[config.mk]
export PLATFORM = ihp-sg13g2
export DESIGN_NAME = foo_fifo
export DESIGN_NICKNAME = d
export VERILOG_FILES = /design/src/rtl/foo_fifo.sv
export SDC_FILE = /design/constraint.sdc
export NUM_CORES = 1
export LEC_CHECK = 0
export BUFFER_PORTS_ARGS = -buffer_cell sg13g2_buf_1
export CORE_ASPECT_RATIO = 0.75
export CORE_MARGIN = 25
export CORE_UTILIZATION = 61
export CTS_CLUSTER_DIAMETER = 120
export CTS_CLUSTER_SIZE = 6
export DETAILED_ROUTE_END_ITERATION = 6
export PLACE_DENSITY = 0.95
export SYNTH_ARGS = -nofsm -noshare
export SYNTH_HDL_FRONTEND = slang
export SYNTH_SLANG_ARGS = --single-unit
[constraint.sdc]
create_clock -name clk -period 2.4 [get_ports clk]
set_input_delay 0.24 -clock clk [delete_from_list [all_inputs] [get_ports clk]]
set_output_delay 0.24 -clock clk [all_outputs]
set_load 0.05 [all_outputs]
[src/rtl/foo_fifo.sv]
// foo_fifo: registered valid/ready buffer of DEPTH words of WIDTH bits.
// Words leave in arrival order; occupancy and an almost-full flag are exported.
// A synchronous flush empties the buffer; rst clears it asynchronously.
module foo_fifo #(
  parameter  int WIDTH     = 8,
  parameter  int DEPTH     = 4,
  parameter  int AFULL_LVL = 3,
  localparam int CW        = $clog2(DEPTH + 1)
) (
  input  logic             clk,
  input  logic             rst,
  input  logic             flush,
  input  logic             in_valid,
  output logic             in_ready,
  input  logic [WIDTH-1:0] in_data,
  output logic             out_valid,
  input  logic             out_ready,
  output logic [WIDTH-1:0] out_data,
  output logic [CW-1:0]    count,
  output logic             almost_full
);

  localparam int PW = $clog2(DEPTH);

  logic [WIDTH-1:0] mem [DEPTH];
  logic [PW-1:0]    wr_ptr;
  logic [PW-1:0]    rd_ptr;
  logic [CW-1:0]    count_nxt;
  logic             push;
  logic             pop;

  // Pointers wrap by explicit compare so DEPTH need not be a power of two.
  function automatic logic [PW-1:0] next_ptr(input logic [PW-1:0] p);
    return (p == PW'(DEPTH - 1)) ? '0 : p + 1'b1;
  endfunction

  // Handshakes. in_ready depends only on registered state and flush, so it
  // never forms a combinational loop with the producer's in_valid.
  assign in_ready    = (count != CW'(DEPTH)) && !flush;
  assign out_valid   = (count != '0);
  assign push        = in_valid && in_ready;
  assign pop         = out_valid && out_ready && !flush;
  assign out_data    = mem[rd_ptr];
  assign almost_full = (count >= CW'(AFULL_LVL));

  // Next occupancy: push and pop together leave it unchanged.
  always_comb begin
    // NOTE: default first so every path assigns count_nxt; no latch is inferred.
    count_nxt = count;
    case ({push, pop})
      2'b10:   count_nxt = count + 1'b1;
      2'b01:   count_nxt = count - 1'b1;
      default: count_nxt = count;
    endcase
  end

  // Storage write on push.
  // NOTE: the array has no reset; its contents are don't-care until written,
  // and leaving it out of reset lets it map onto plain flops or RAM.
  always_ff @(posedge clk) begin
    if (push) mem[wr_ptr] <= in_data;
  end

  // Pointer and occupancy registers; flush clears them at the next edge.
  always_ff @(posedge clk or posedge rst) begin
    // NOTE: non-blocking assignments so every register samples pre-edge values.
    if (rst) begin
      wr_ptr <= '0;
      rd_ptr <= '0;
      count  <= '0;
    end else if (flush) begin
      wr_ptr <= '0;
      rd_ptr <= '0;
      count  <= '0;
    end else begin
      if (push) wr_ptr <= next_ptr(wr_ptr);
      if (pop)  rd_ptr <= next_ptr(rd_ptr);
      count <= count_nxt;
    end
  end

endmodule
[ihp-sg13g2_excerpts/config.mk]
# Excerpt of ihp-sg13g2/config.mk
# The design's config.mk overrides what is set with ?=.
export DONT_USE_CELLS += \
sg13g2_lgcp_1 \
sg13g2_sighold \
sg13g2_slgcp_1 \
sg13g2_dfrbp_2
export IO_PLACER_V ?= Metal2
export IO_PLACER_H ?= Metal3
export MIN_ROUTING_LAYER    ?= Metal2
export MAX_ROUTING_LAYER    ?= Metal5
[ihp-sg13g2_excerpts/tech.lef]
# Excerpt of ihp-sg13g2/lef/sg13g2_tech.lef
LAYER Metal1
  TYPE ROUTING ;
  DIRECTION HORIZONTAL ;
  PITCH 0.42 ;
  WIDTH 0.16 ;
END Metal1
LAYER Metal2
  TYPE ROUTING ;
  DIRECTION VERTICAL ;
  PITCH 0.48 ;
  WIDTH 0.20 ;
END Metal2
LAYER Metal3
  TYPE ROUTING ;
  DIRECTION HORIZONTAL ;
  PITCH 0.42 ;
  WIDTH 0.20 ;
END Metal3
LAYER Metal4
  TYPE ROUTING ;
  DIRECTION VERTICAL ;
  PITCH 0.48 ;
  WIDTH 0.20 ;
END Metal4
LAYER Metal5
  TYPE ROUTING ;
  DIRECTION HORIZONTAL ;
  PITCH 0.42 ;
  WIDTH 0.20 ;
END Metal5
# Excerpt of ihp-sg13g2/lef/sg13g2_stdcell.lef
SITE CoreSite
  CLASS CORE ;
  SIZE 0.48 BY 3.78 ;
END CoreSite
[ihp-sg13g2_excerpts/setRC.tcl]
# Excerpt of ihp-sg13g2/setRC.tcl
# kohm/um and pF/um, for estimates until the routed wires are extracted.
set_layer_rc -layer Metal2 -resistance 2.53519E-03 -capacitance 1.69121E-04
set_layer_rc -layer Metal3 -resistance 1.54329E-03 -capacitance 1.82832E-04
set_layer_rc -layer Metal4 -resistance 6.31424E-04 -capacitance 1.66454E-04
set_layer_rc -layer Metal5 -resistance 6.84051E-04 -capacitance 8.57431E-05
set_wire_rc -signal -resistance 2.07259E-03 -capacitance 1.73072E-04
set_wire_rc -clock -resistance 2.48603E-03 -capacitance 1.44812E-04
[ihp-sg13g2_excerpts/cells.lib]
/* Excerpt of the cell library that the flow read, with its values unchanged. Cells: for some kinds
   of gate, the type with the most instances after synthesis (run 1). It also covers part of the
   worst setup path after synthesis (run 1). Delay tables are given for some arcs of that path, cut
   to the rows and columns near its slews and loads. Of an arc's conditions, only those that set its
   delay on the path are kept. Further tables are examples, with their first few index points only.
   Everything else is left out. */
/* ihp-sg13g2/lib/sg13g2_stdcell_typ_1p20V_25C.lib */
library (sg13g2_stdcell_typ_1p20V_25C) {
  delay_model : table_lookup;
  capacitive_load_unit (1,pf);
  leakage_power_unit : "1pW";
  time_unit : "1ns";
  voltage_unit : "1V";
  nom_temperature : 25;
  nom_voltage : 1.2;
  operating_conditions (sg13g2_stdcell_typ_1p20V_25C) {
    process : 1;
    temperature : 25;
    voltage : 1.2;
  }
  lu_table_template (TIMING_DELAY_7x7ds1) {
    variable_1 : input_net_transition;
    variable_2 : total_output_net_capacitance;
  }
  power_lut_template (passive_POWER_7x1ds1) {
    variable_1 : input_transition_time;
  }
  cell (sg13g2_a21oi_2) {
    area : 14.5152;
    pin (Y) {
      direction : "output";
      function : "!((A1*A2)+B1)";
      timing () {
        related_pin : "A2";
        timing_sense : negative_unate;
        timing_type : combinational;
        cell_rise (TIMING_DELAY_7x7ds1) {
          index_1 ("0.0186, 0.0966, 0.174");
          index_2 ("0.0468, 0.078");
          values ( \
            "0.185723, 0.276053", \
            "0.218856, 0.309313", \
            "0.246691, 0.338073" \
          );
        }
      }
    }
    pin (A1) {
      direction : "input";
      capacitance : 0.00581304;
      rise_capacitance : 0.00575811;
      fall_capacitance : 0.00586796;
    }
    pin (A2) {
      direction : "input";
      capacitance : 0.00608028;
      rise_capacitance : 0.00617136;
      fall_capacitance : 0.0059892;
    }
    pin (B1) {
      direction : "input";
      capacitance : 0.00564011;
      rise_capacitance : 0.00578165;
      fall_capacitance : 0.00549856;
    }
  }
  cell (sg13g2_buf_8) {
    area : 23.5872;
    pin (X) {
      direction : "output";
      function : "A";
      timing () {
        related_pin : "A";
        timing_sense : positive_unate;
        timing_type : combinational;
        cell_rise (TIMING_DELAY_7x7ds1) {
          index_1 ("0.0186, 0.0966, 0.174, 0.3294, 0.6408");
          index_2 ("0.001, 0.1872");
          values ( \
            "0.0558704, 0.128711", \
            "0.0936785, 0.167695", \
            "0.118276, 0.194256", \
            "0.153844, 0.234287", \
            "0.202884, 0.292883" \
          );
        }
      }
    }
    pin (A) {
      direction : "input";
      capacitance : 0.00856578;
      rise_capacitance : 0.00870885;
      fall_capacitance : 0.00842272;
    }
  }
  cell (sg13g2_dfrbpq_1) {
    area : 48.9888;
    cell_leakage_power : 510.516;
    pin (Q) {
      direction : "output";
      function : "IQ";
      timing () {
        related_pin : "CLK";
        timing_sense : non_unate;
        timing_type : rising_edge;
        cell_rise (TIMING_DELAY_7x7ds1) {
          index_1 ("0.0186, 0.0966");
          index_2 ("0.0234, 0.039, 0.0648, 0.108");
          values ( \
            "0.221556, 0.264872, 0.336742, 0.456284", \
            "0.259702, 0.303134, 0.374646, 0.494267" \
          );
        }
      }
    }
    pin (CLK) {
      direction : "input";
      capacitance : 0.00276968;
      rise_capacitance : 0.00296935;
      fall_capacitance : 0.00253673;
      internal_power () {
        rise_power (passive_POWER_7x1ds1) {
          index_1 ("0.0186, 0.0966, 0.174");
          values ( \
            "0.0110468, 0.0106605, 0.0106869" \
          );
        }
      }
    }
    pin (D) {
      direction : "input";
      capacitance : 0.00141962;
      rise_capacitance : 0.00140953;
      fall_capacitance : 0.00142972;
    }
    pin (RESET_B) {
      direction : "input";
      capacitance : 0.00508666;
      rise_capacitance : 0.00509659;
      fall_capacitance : 0.00507838;
    }
    ff (IQ,IQN) {
      clear : "RESET_B'";
      clocked_on : "CLK";
      next_state : "D";
    }
  }
  cell (sg13g2_mux2_1) {
    area : 18.144;
    cell_leakage_power : 246.339;
    pin (X) {
      direction : "output";
      function : "(!S*A0)+(S*A1)";
      timing () {
        related_pin : "S";
        timing_sense : negative_unate;
        timing_type : combinational;
        when : "(A0 * !A1)";
        cell_fall (TIMING_DELAY_7x7ds1) {
          index_1 ("0.0186, 0.0966");
          index_2 ("0.001, 0.0234");
          values ( \
            "0.138607, 0.204684", \
            "0.171992, 0.237997" \
          );
        }
      }
    }
    pin (A0) {
      direction : "input";
      capacitance : 0.00278055;
      rise_capacitance : 0.00282301;
      fall_capacitance : 0.00273808;
    }
    pin (A1) {
      direction : "input";
      capacitance : 0.00288461;
      rise_capacitance : 0.0029269;
      fall_capacitance : 0.00284232;
    }
    pin (S) {
      direction : "input";
      capacitance : 0.00505031;
      rise_capacitance : 0.00509659;
      fall_capacitance : 0.00500403;
    }
  }
  cell (sg13g2_nand3_1) {
    area : 9.072;
    cell_leakage_power : 87.1848;
    pin (Y) {
      direction : "output";
      function : "!(A*B*C)";
    }
    pin (A) {
      direction : "input";
      capacitance : 0.00287977;
      rise_capacitance : 0.00291574;
      fall_capacitance : 0.0028438;
    }
    pin (B) {
      direction : "input";
      capacitance : 0.00300949;
      rise_capacitance : 0.00311491;
      fall_capacitance : 0.00290407;
    }
    pin (C) {
      direction : "input";
      capacitance : 0.00297917;
      rise_capacitance : 0.00310025;
      fall_capacitance : 0.00285809;
    }
  }
  cell (sg13g2_nor2_2) {
    area : 10.8864;
    pin (Y) {
      direction : "output";
      function : "!(A+B)";
      timing () {
        related_pin : "B";
        timing_sense : negative_unate;
        timing_type : combinational;
        cell_fall (TIMING_DELAY_7x7ds1) {
          index_1 ("0.0186, 0.0966");
          index_2 ("0.001, 0.0234, 0.039");
          values ( \
            "0.0197571, 0.0476104, 0.0650549", \
            "0.0386333, 0.0870498, 0.10944" \
          );
        }
      }
    }
    pin (A) {
      direction : "input";
      capacitance : 0.00580332;
      rise_capacitance : 0.0057576;
      fall_capacitance : 0.00584904;
    }
    pin (B) {
      direction : "input";
      capacitance : 0.00560432;
      rise_capacitance : 0.00575112;
      fall_capacitance : 0.00545751;
    }
  }
  cell (sg13g2_o21ai_1) {
    area : 9.072;
    cell_leakage_power : 126.64;
    pin (Y) {
      direction : "output";
      function : "!((A1+A2)*B1)";
    }
    pin (A1) {
      direction : "input";
      capacitance : 0.00337155;
      rise_capacitance : 0.00346418;
      fall_capacitance : 0.00327892;
    }
    pin (A2) {
      direction : "input";
      capacitance : 0.0033406;
      rise_capacitance : 0.00352754;
      fall_capacitance : 0.00315366;
    }
    pin (B1) {
      direction : "input";
      capacitance : 0.00320963;
      rise_capacitance : 0.00329962;
      fall_capacitance : 0.00311964;
    }
  }
}
# Yosys cells after proc, flatten, opt, wreduce, memory -nomap -nowiden
# Memory sizes are Yosys's and may differ from the RTL's.
# Index checks and enable logic that the tools add are counted.
totals:
  ramBits: 32
  in_bits: 13
  n_memories: 1
  reg_bits: 7
memory_table:
  columns: ["name", "depth", "width", "read_ports", "rd_ports_with_merged_regs", "write_ports", "line_no", "source"]
  rows:
  - ["mem", 4, 8, 1, 0, 1, "25", "logic [WIDTH-1:0] mem [DEPTH];"]
op_classes:
  addsub: 4
  order_cmp: 1
  muxes: 10
  n_reduce_logical: 9
  eq_ne: 5
ops:
  columns: ["cell", "n"]
  rows:
  - ["$mux W2", 6]
  - ["$eq A2 B2 Y1 const B", 3]
  - ["$pmux W3 S2", 1]
  - ["$reduce_bool A3 Y1", 2]
  - ["$add A2 B1 Y2 const B", 2]
  - ["$logic_and A1 B1 Y1", 4]
  - ["$reduce_bool A2 Y1", 2]
  - ["$add A3 B1 Y3 const B", 1]
  - ["$ge A3 B2 Y1 const B", 1]
  - ["$mux W3", 1]
  - ["$ne A3 B3 Y1 const B", 1]
  - ["$sub A3 B1 Y3 const B", 1]
  - ["$eq A2 B1 Y1 const B", 1]
  - ["$mux W1", 2]
  - ["$logic_not A1 Y1", 1]

# Longest topological paths before layout
# Gate-level depths: netlist (run 1).
depth:
  depth_word: 6
  mapped_depth: 6
  mapped_depth_nobuf: 4

# Worst setup path before layout (run 1)
# No wires, ideal clock.
synth_timing:
  path_type: "register to register"
  startpoint: "reg count[0]"
  endpoint: "mem mem[3][0]"
  path_stages_with_launch: 7
  arrival_time_ns: 1.225
  setup_time_ns: 0.122
  slack_ns: 1.053
  path_buffers: 2
  t_required_ns: 2.278
  period_less_slack_ns: 1.347
  cell_sequence: "dfrbpq_1 > buf_8 > nor2_2 > a21oi_2 > and4_1 > buf_8 > mux2_1"
synth_between:
  elab_chain_cells: 5
synth_lines:
  columns: ["element", "line_no", "source"]
  rows:
  - ["start, declared", "19", "output logic [CW-1:0] count,"]
  - ["start signal, assigned", "78", "count <= count_nxt;"]
  - ["$ne A3 B3 Y1", "39", "assign in_ready = (count != CW'(DEPTH)) && !flush;"]
  - ["$logic_and A1 B1 Y1", "39", null]
  - ["via in_ready", "14", "output logic in_ready,"]
  - ["$logic_and A1 B1 Y1", "41", "assign push = in_valid && in_ready;"]
  - ["$mux W1", "61", "if (push) mem[wr_ptr] <= in_data;"]
  - ["$mux W1 (not written as such)", "61", null]
  - ["end, declared", "25", null]
# The timed path passes the listed nets, and every way through them passes these cells.

# Final worst setup path (run 1)
layout_timing:
  startpoint: "reg rd_ptr[0]"
  endpoint: "out out_data[6]"
layout_between:
  elab_chain_cells: 1
layout_lines:
  columns: ["element", "line_no", "source"]
  rows:
  - ["start, declared", "27", "logic [PW-1:0] rd_ptr;"]
  - ["start signal, assigned", "77", "if (pop) rd_ptr <= next_ptr(rd_ptr);"]
  - ["$mem_v2 Z4 W8", null, null]
  - ["end, declared", "18", "output logic [WIDTH-1:0] out_data,"]
# No other way between the ends.

# The excerpt's cells in the synthesized netlist (run 1)
synth_cells_by_type:
  columns: ["lib_cell", "n", "area_um2"]
  rows:
  - ["dfrbpq_1", 39, 1910.6]
  - ["mux2_1", 32, 580.6]
  - ["o21ai_1", 6, 54.4]
  - ["nand3_1", 5, 45.4]
  - ["buf_8", 2, 47.2]
  - ["a21oi_2", 1, 14.5]
  - ["nor2_2", 1, 10.9]
  - ["types not in the excerpt (21)", 48, 698.5]
  - ["total", 134, 3362.1]

# Cell delays on the worst setup path before layout (run 1)
# No wires, ideal clock.
synth_launch:
  path_type: "register to register"
  launch_clk_at_ns: 0.0000
synth_path_arcs:
  columns: ["lib_cell", "pins", "edges", "input_transition_ns", "load_pF", "arc_delay_ns"]
  rows:
  - ["dfrbpq_1", "CLK to Q", "rise to rise", 0.0000, 0.0587, 0.3107]
  - ["buf_8", "A to X", "rise to rise", 0.2446, 0.0302, 0.1467]
  - ["nor2_2", "B to Y", "rise to fall", 0.0386, 0.0090, 0.0364]
  - ["a21oi_2", "A2 to Y", "fall to rise", 0.0697, 0.0619, 0.2512]
  - ["and4_1", "D to X", "rise to rise", 0.2829, 0.0087, 0.2399]
  - ["buf_8", "A to X", "rise to rise", 0.0632, 0.0408, 0.0932]
  - ["mux2_1", "S to X", "rise to fall", 0.0354, 0.0014, 0.1471]
synth_capture:
  arrival_time_ns: 1.2252
  t_required_ns: 2.2784
  slack_ns: 1.0532

==> results by group, run 1 <==
Run status
  – Run status: finished, final reports clean

Timing
  – Fin Clk Skew: 3.30 ps
  – Highest clock rate: approximately 630 MHz
  – Slew @ Worst Pin: 673 ps
  – Total Neg Setup Slack: 0 ps
  – Fin crit period: 1590 ps
  – Max transition margin: 0.732
  – RSZ-0062 raised after global routing: no
  – Final cycle utilization of the critical path: 0.662
  – Final Hold Viols: 0
  – Final Setup Violations: 0
  – Max-fanout violation count: 0
  – Fin. max-slew vios: 0

Synth
  – Yosys warnings: 1
  – Yosys top cell area share: 0.568
  – Synthesized flop and latch total: 39
  – Post-synthesis cell area: between 3000 and 4000 um2
  – Avg Inst Size Synth: 25.1 um2
  – Ys flop type: dfrbpq_1
  – Yosys cell types: 28
  – Sequential area share after synthesis: 0.568
  – Synth area leaders: dfrbpq_1 57%, mux2_1 17%, mux4_1 9.1%
  – Syn Inst Count: 134
  – Leading area contributor after synthesis: dfrbpq_1

Die
  – Die area: approximately 16000 um2
  – Chip width: between 100 and 150 um
  – Die Y: around 110 um
  – Ports: 27
  – # Taps: 0
  – Initial Util: 0.654
  – Rows: 16
  – Core area: 5140 um2

Final layout
  – Nets: 213
  – Final Cell Area: approximately 3800 um2
  – Final non-filler cell total: 199
  – Share of layout cells above drive strength 1: 0.0653
  – Layout area overhead: 14.2%
  – Multi-input gate area: 1300 um2
  – Sequential Area: 1910 um2
  – Antenna cell count: 0
  – # fillers: 197

Placed design
  – Post-detail-place hpwl: 4510 um
  – Placed cell count: 189
  – Placer Congestion: 0.510
  – Port Buffers: 26
  – Area post-placement: 3700 um2

Drt
  – DR vias: 1211
  – Starting DRT DRC Count: 106
  – Total Wirelength: 5720 um
  – Wire per inst: between 20 and 30 um
  – DRT antenna net count: 0
  – Drt drc: 0
  – Vias/cell: 6.09
  – Wl on Metal2: roughly 3000 um
  – Metal4 WL: 321 um
  – Metal3 wire length: roughly 2300 um
  – Router iterations before antenna repair: 4

Critical path
  – Critical path cell sequence: buf_1 > mux4_1 > buf_1
  – Kind of critical path: flop to primary output
  – Crit end category: primary output
  – Most frequent CP cell: buf_1
  – CP arrival: 1350 ps
  – Top delay family on crit path: buffers and inverters
  – Slowest CP cell: buf_1
  – Critical Path Start: rd_ptr[0]$_DFFE_PP0P_
  – Buffers plus inverters on the worst setup path: 2
  – Nature of the critical path startpoint: flop
  – Critical path peak fanout: 7
  – Max stage delay on crit path: 330 ps
  – Reg2reg start: count[1]$_DFFE_PP0P_
  – CP Data Required Time: between 2000 and 2500 ps

Global route
  – Largest net degree at the start of global routing: 9
  – Total gr overflow: 0
  – Initial antenna violation count: 0
  – Number of global-route vias before repair: 1333
  – First-pass GRT wire length: between 9000 and 10000 um
  – GRT Overall Usage: 0.0558

Min path
  – Min-Delay Path Class: primary input to flop
  – Worst hold start: in_data[6]

Clocking
  – CTS resizes: 0
  – CTS clk-pin slew, worst paths: 40 ps
  – Worst-Skew Late Latency: ~210 ps
  – CTS Root Cell: buf_4
  – Clock buffer count from CTS: 9
  – H-tree levels: 3
  – Hold-fix buffers, CTS: 0
  – Setup Fix Bufs, Post-CTS: 0
  – CTS sink cnt: 39
  – CTS max path bufs: 2
  – CTS tree: built

Power and ir drop
  – Leakage power total: 106 nW
  – Pwr/cell area: 443 nW/um2
  – Power Total: 1.70 mW
  – Maximum vdd drop: 0.00205 V

Run
  – Max cap viols: 0
## synthesized netlist by cell type (2+ instances only)
cell type and count:
dfrbpq_1 39, mux2_1 32, mux4_1 8, o21ai_1 6, inv_1 5, nand3_1 5, nand2_1 4, nor2_1 4
a21oi_1 3, buf_4 3, nand2b_1 3, buf_2 2, buf_8 2, or2_1 2, or3_2 2, xor2_1 2
## logic make-up after synthesis
| group | Yosys count | share of synthesized area |
|---|---|---|
| other | 1 | 0.00216 |
| buffers and inverters | 13 | 0.0426 |
| multiplexers | 40 | 0.263 |
| AO/OA/AOI/OAI | 12 | 0.0367 |
| XOR/XNOR | 3 | 0.0130 |
| AND/OR/NAND/NOR | 26 | 0.0739 |
| flip-flops | 39 | 0.568 |
## state kept, by name, summed over array words and instances, names as in the netlist
register and cells:
wr_ptr 2, mem 32, rd_ptr 2, count 3
## metrics by stage
stage	util	setup WS, ps	hold slack (ps)
finish	0.747	810	259
global route	0.747	704	252
CTS	0.747	805	252
detailed placement	0.721	927	314
global placement	0.721	1060	308
floorplan	-	1050	293
## placed cells by master, fill, tap and decap left out, types with 4 or more instances in the layout
master	count
dfrbpq_1	39
mux2_1	32
buf_1	32
tiehi	32
buf_4	9
mux4_1	8
inv_1	6
o21ai_1	6
nand3_1	5
nand2_1	4
nor2_1	4
## report_power, final
part           internal, mW  switching (mW)
logic                 0.135           0.150
clock network         0.138           0.135
registers              1.08          0.0586
total                  1.36           0.344
## metal layers
layer | vias up | global-route usage | share of wire
Metal3 | 44 | 0.0833 | 0.41
Metal1 | 623 | - | -
Metal4 | 0 | 0.00459 | 0.056
Metal2 | 544 | 0.143 | 0.54
Metal5 | - | 0 | 0
## final cells by class
cell class | count | area share
clock buffer | 9 | 0.0340
timing repair buffer | 32 | 0.0605
tie | 32 | 0.0605
multi-input combinational | 81 | 0.339
sequential | 39 | 0.498
inverter | 5 | 0.00709
clock inverter | 1 | 0.00142
## path summary, 6_finish.rpt
kind                       slack (ps)  cells after the start                     to
max                               810                      3            out_data[6]
min                               260                      2    mem[1][6]$_DFFE_PP_
max reg2reg                       970                      4    mem[2][2]$_DFFE_PP_
min reg2reg                       320                      1    mem[1][7]$_DFFE_PP_
max in group asynchronous        1980                      2  wr_ptr[0]$_DFFE_PP0P_
min in group asynchronous         400                      2   count[2]$_DFFE_PP0P_
## worst reg2reg max path, stage by stage (launching register included)
cell and delay (ps):
dfrbpq_1 240, nor2_2 80, a21oi_2 130, nand4_1 590, mux2_1 270
Power figures use the tool's default switching activity.
==> run 2: changes to the inputs <==
--- a/config.mk
+++ b/config.mk
@@ -8,11 +8,11 @@
 export BUFFER_PORTS_ARGS = -buffer_cell sg13g2_buf_1
 export CORE_ASPECT_RATIO = 0.75
 export CORE_MARGIN = 25
-export CORE_UTILIZATION = 61
+export CORE_UTILIZATION = 51
 export CTS_CLUSTER_DIAMETER = 120
 export CTS_CLUSTER_SIZE = 6
 export DETAILED_ROUTE_END_ITERATION = 6
-export PLACE_DENSITY = 0.95
+export PLACE_DENSITY = 0.85
 export SYNTH_ARGS = -nofsm -noshare
 export SYNTH_HDL_FRONTEND = slang
 export SYNTH_SLANG_ARGS = --single-unit
==> constraint.sdc (replaced) <==
create_clock -name clk -period 1.3 [get_ports clk]
set_input_delay 0.13 -clock clk [delete_from_list [all_inputs] [get_ports clk]]
set_output_delay 0.13 -clock clk [all_outputs]
set_load 0.05 [all_outputs]
==> results by group, run 2 (same netlist as run 1, synthesis figures left out) <==
Drt
  – Total Wirelength: 5710 um
  – Router iterations before antenna repair: 4
  – DRT antenna net count: 0
  – Starting DRT DRC Count: 76
  – Wire per inst: 27.1 um
  – Drt drc: 0
  – Vias/cell: 5.80
  – DR vias: roughly 1200

Global route
  – Total gr overflow: 0
  – GRT Overall Usage: 0.0479
  – Number of global-route vias before repair: 1295
  – Initial antenna violation count: 0
  – First-pass GRT wire length: 8810 um
  – Largest net degree at the start of global routing: 9

Timing
  – Slew @ Worst Pin: 293 ps
  – Fin crit period: between 1000 and 1500 ps
  – RSZ-0062 raised after global routing: no
  – Final Hold Viols: 0
  – Max transition margin: 0.883
  – Final Setup Violations: 0
  – Final cycle utilization of the critical path: 0.930
  – Fin. max-slew vios: 0
  – Max-fanout violation count: 0
  – Total Neg Setup Slack: 0 ps
  – Highest clock rate: 828 MHz
  – Fin Clk Skew: 4.06 ps
  – Fin Hold WS: 137 ps
  – Worst setup margin: 91.6 ps

Critical path
  – R2R depth: 4
  – Top delay family on crit path: buffers and inverters
  – Critical Path Start: rd_ptr[0]$_DFFE_PP0P_
  – Max stage delay on crit path: approximately 260 ps
  – R2r setup slk: 100 ps
  – Crit path to: out_data[5]
  – Reg2reg start: count[1]$_DFFE_PP0P_
  – CP Data Required Time: 1170 ps
  – Kind of critical path: flop to primary output
  – Buffers plus inverters on the worst setup path: 2
  – Critical path peak fanout: 5
  – Crit path depth: 3
  – Slowest CP cell: dfrbpq_2
  – CP arrival: 1080 ps
  – Crit end category: primary output
  – Critical path cell sequence: buf_4 > mux4_1 > buf_1
  – Worst R2R End: mem[3][6]$_DFFE_PP_
  – Nature of the critical path startpoint: flop

Power and ir drop
  – Power Total: 3.21 mW
  – Maximum vdd drop: slightly below 0.005 V
  – Leakage power total: 168 nW
  – Pwr/cell area: about 810 nW/um2

Final layout
  – Largest regs: mem: 32 flops, count: 3 flops
  – Max reg flops: 32
  – Post-layout util: 0.623
  – Nets: around 220
  – Layout area overhead: 17.4%
  – Commonest non-fill, non-tap cell in the layout: buf_1
  – Share of layout cells above drive strength 1: 0.0853
  – Top reg by flops: mem
  – Final non-filler cell total: 211
  – # fillers: 318
  – Final Cell Area: 3950 um2
  – Most frequent cells in the layout: 41 x buf_1, 37 x dfrbpq_1, 32 x mux2_1, 32 x tiehi, 11 x buf_4
  – Antenna cell count: 0

Die
  – Die Y: 120 um
  – Core area: 6340 um2
  – Ports: 27
  – Die area: 17300 um2
  – Chip width: 144 um
  – # Taps: 0
  – Rows: 18
  – Initial Util: 0.531

Run
  – Max cap viols: 0

Placed design
  – Placed cell count: 194
  – Placer Congestion: 0.471
  – Port Buffers: 26
  – Post-detail-place hpwl: 4380 um
  – Pre-CTS setup slack: between 90 and 100 ps
  – Area post-placement: 3750 um2

Run status
  – Run status: finished, final reports clean

Clocking
  – CTS Root Cell: buf_4
  – H-tree levels: 3
  – Hold-fix buffers, CTS: 0
  – CTS clk-pin slew, worst paths: 40 ps
  – CTS sink cnt: 39
  – CTS max path bufs: 2
  – CTS tree: built
  – Clock buffer count from CTS: 9
  – Worst-Skew Late Latency: 220 ps

Min path
  – Min-Delay Path Class: primary input to flop
  – Worst hold start: in_data[4]
[run 2: timing repair]
item / in CTS / in global routing
setup buffers: 0 / 1
pin swaps: 0 / 1
endpoints found under the setup margin: 5 / 3
resized for setup: 1 / 0
hold endpoints to repair: 0 / 0
[run 2: area by class of cell]
class	count	area, um2	area share
flip-flops and latches	39	1910	0.485
multi-input cells	81	1300	0.330
repair buffers	38	292	0.0740
tie cells	32	232	0.0589
clock buffers	15	174	0.0441
inverters	5	27.2	0.00690
clock inverters	1	5.44	0.00138
[run 2: how the worst min path moves through the flow]
stage,endpoint,slack (ps),cells after the start
after floorplan,count[0]$_DFFE_PP0P_,180,1
after global placement,mem[1][3]$_DFFE_PP_,310,1
after detailed placement,mem[0][5]$_DFFE_PP_,310,1
after CTS,mem[0][4]$_DFFE_PP_,130,2
after global routing,mem[2][5]$_DFFE_PP_,130,2
final,mem[0][4]$_DFFE_PP_,140,2
[run 2: routing by layer]
metal   up-vias  part of all wire  global-route usage  wire length [um]
Metal1      641                 -                   -                 -
Metal2      553              0.56               0.122              3180
Metal3       30              0.42              0.0748              2410
Metal4        0             0.020                   0               117
Metal5        -                 0                   0                 0
[run 2: power by group]
part	internal, mW	switching [mW]
Clock	0.308	0.277
Combinational	0.253	0.268
Sequential	2.00	0.104
Total	2.56	0.648
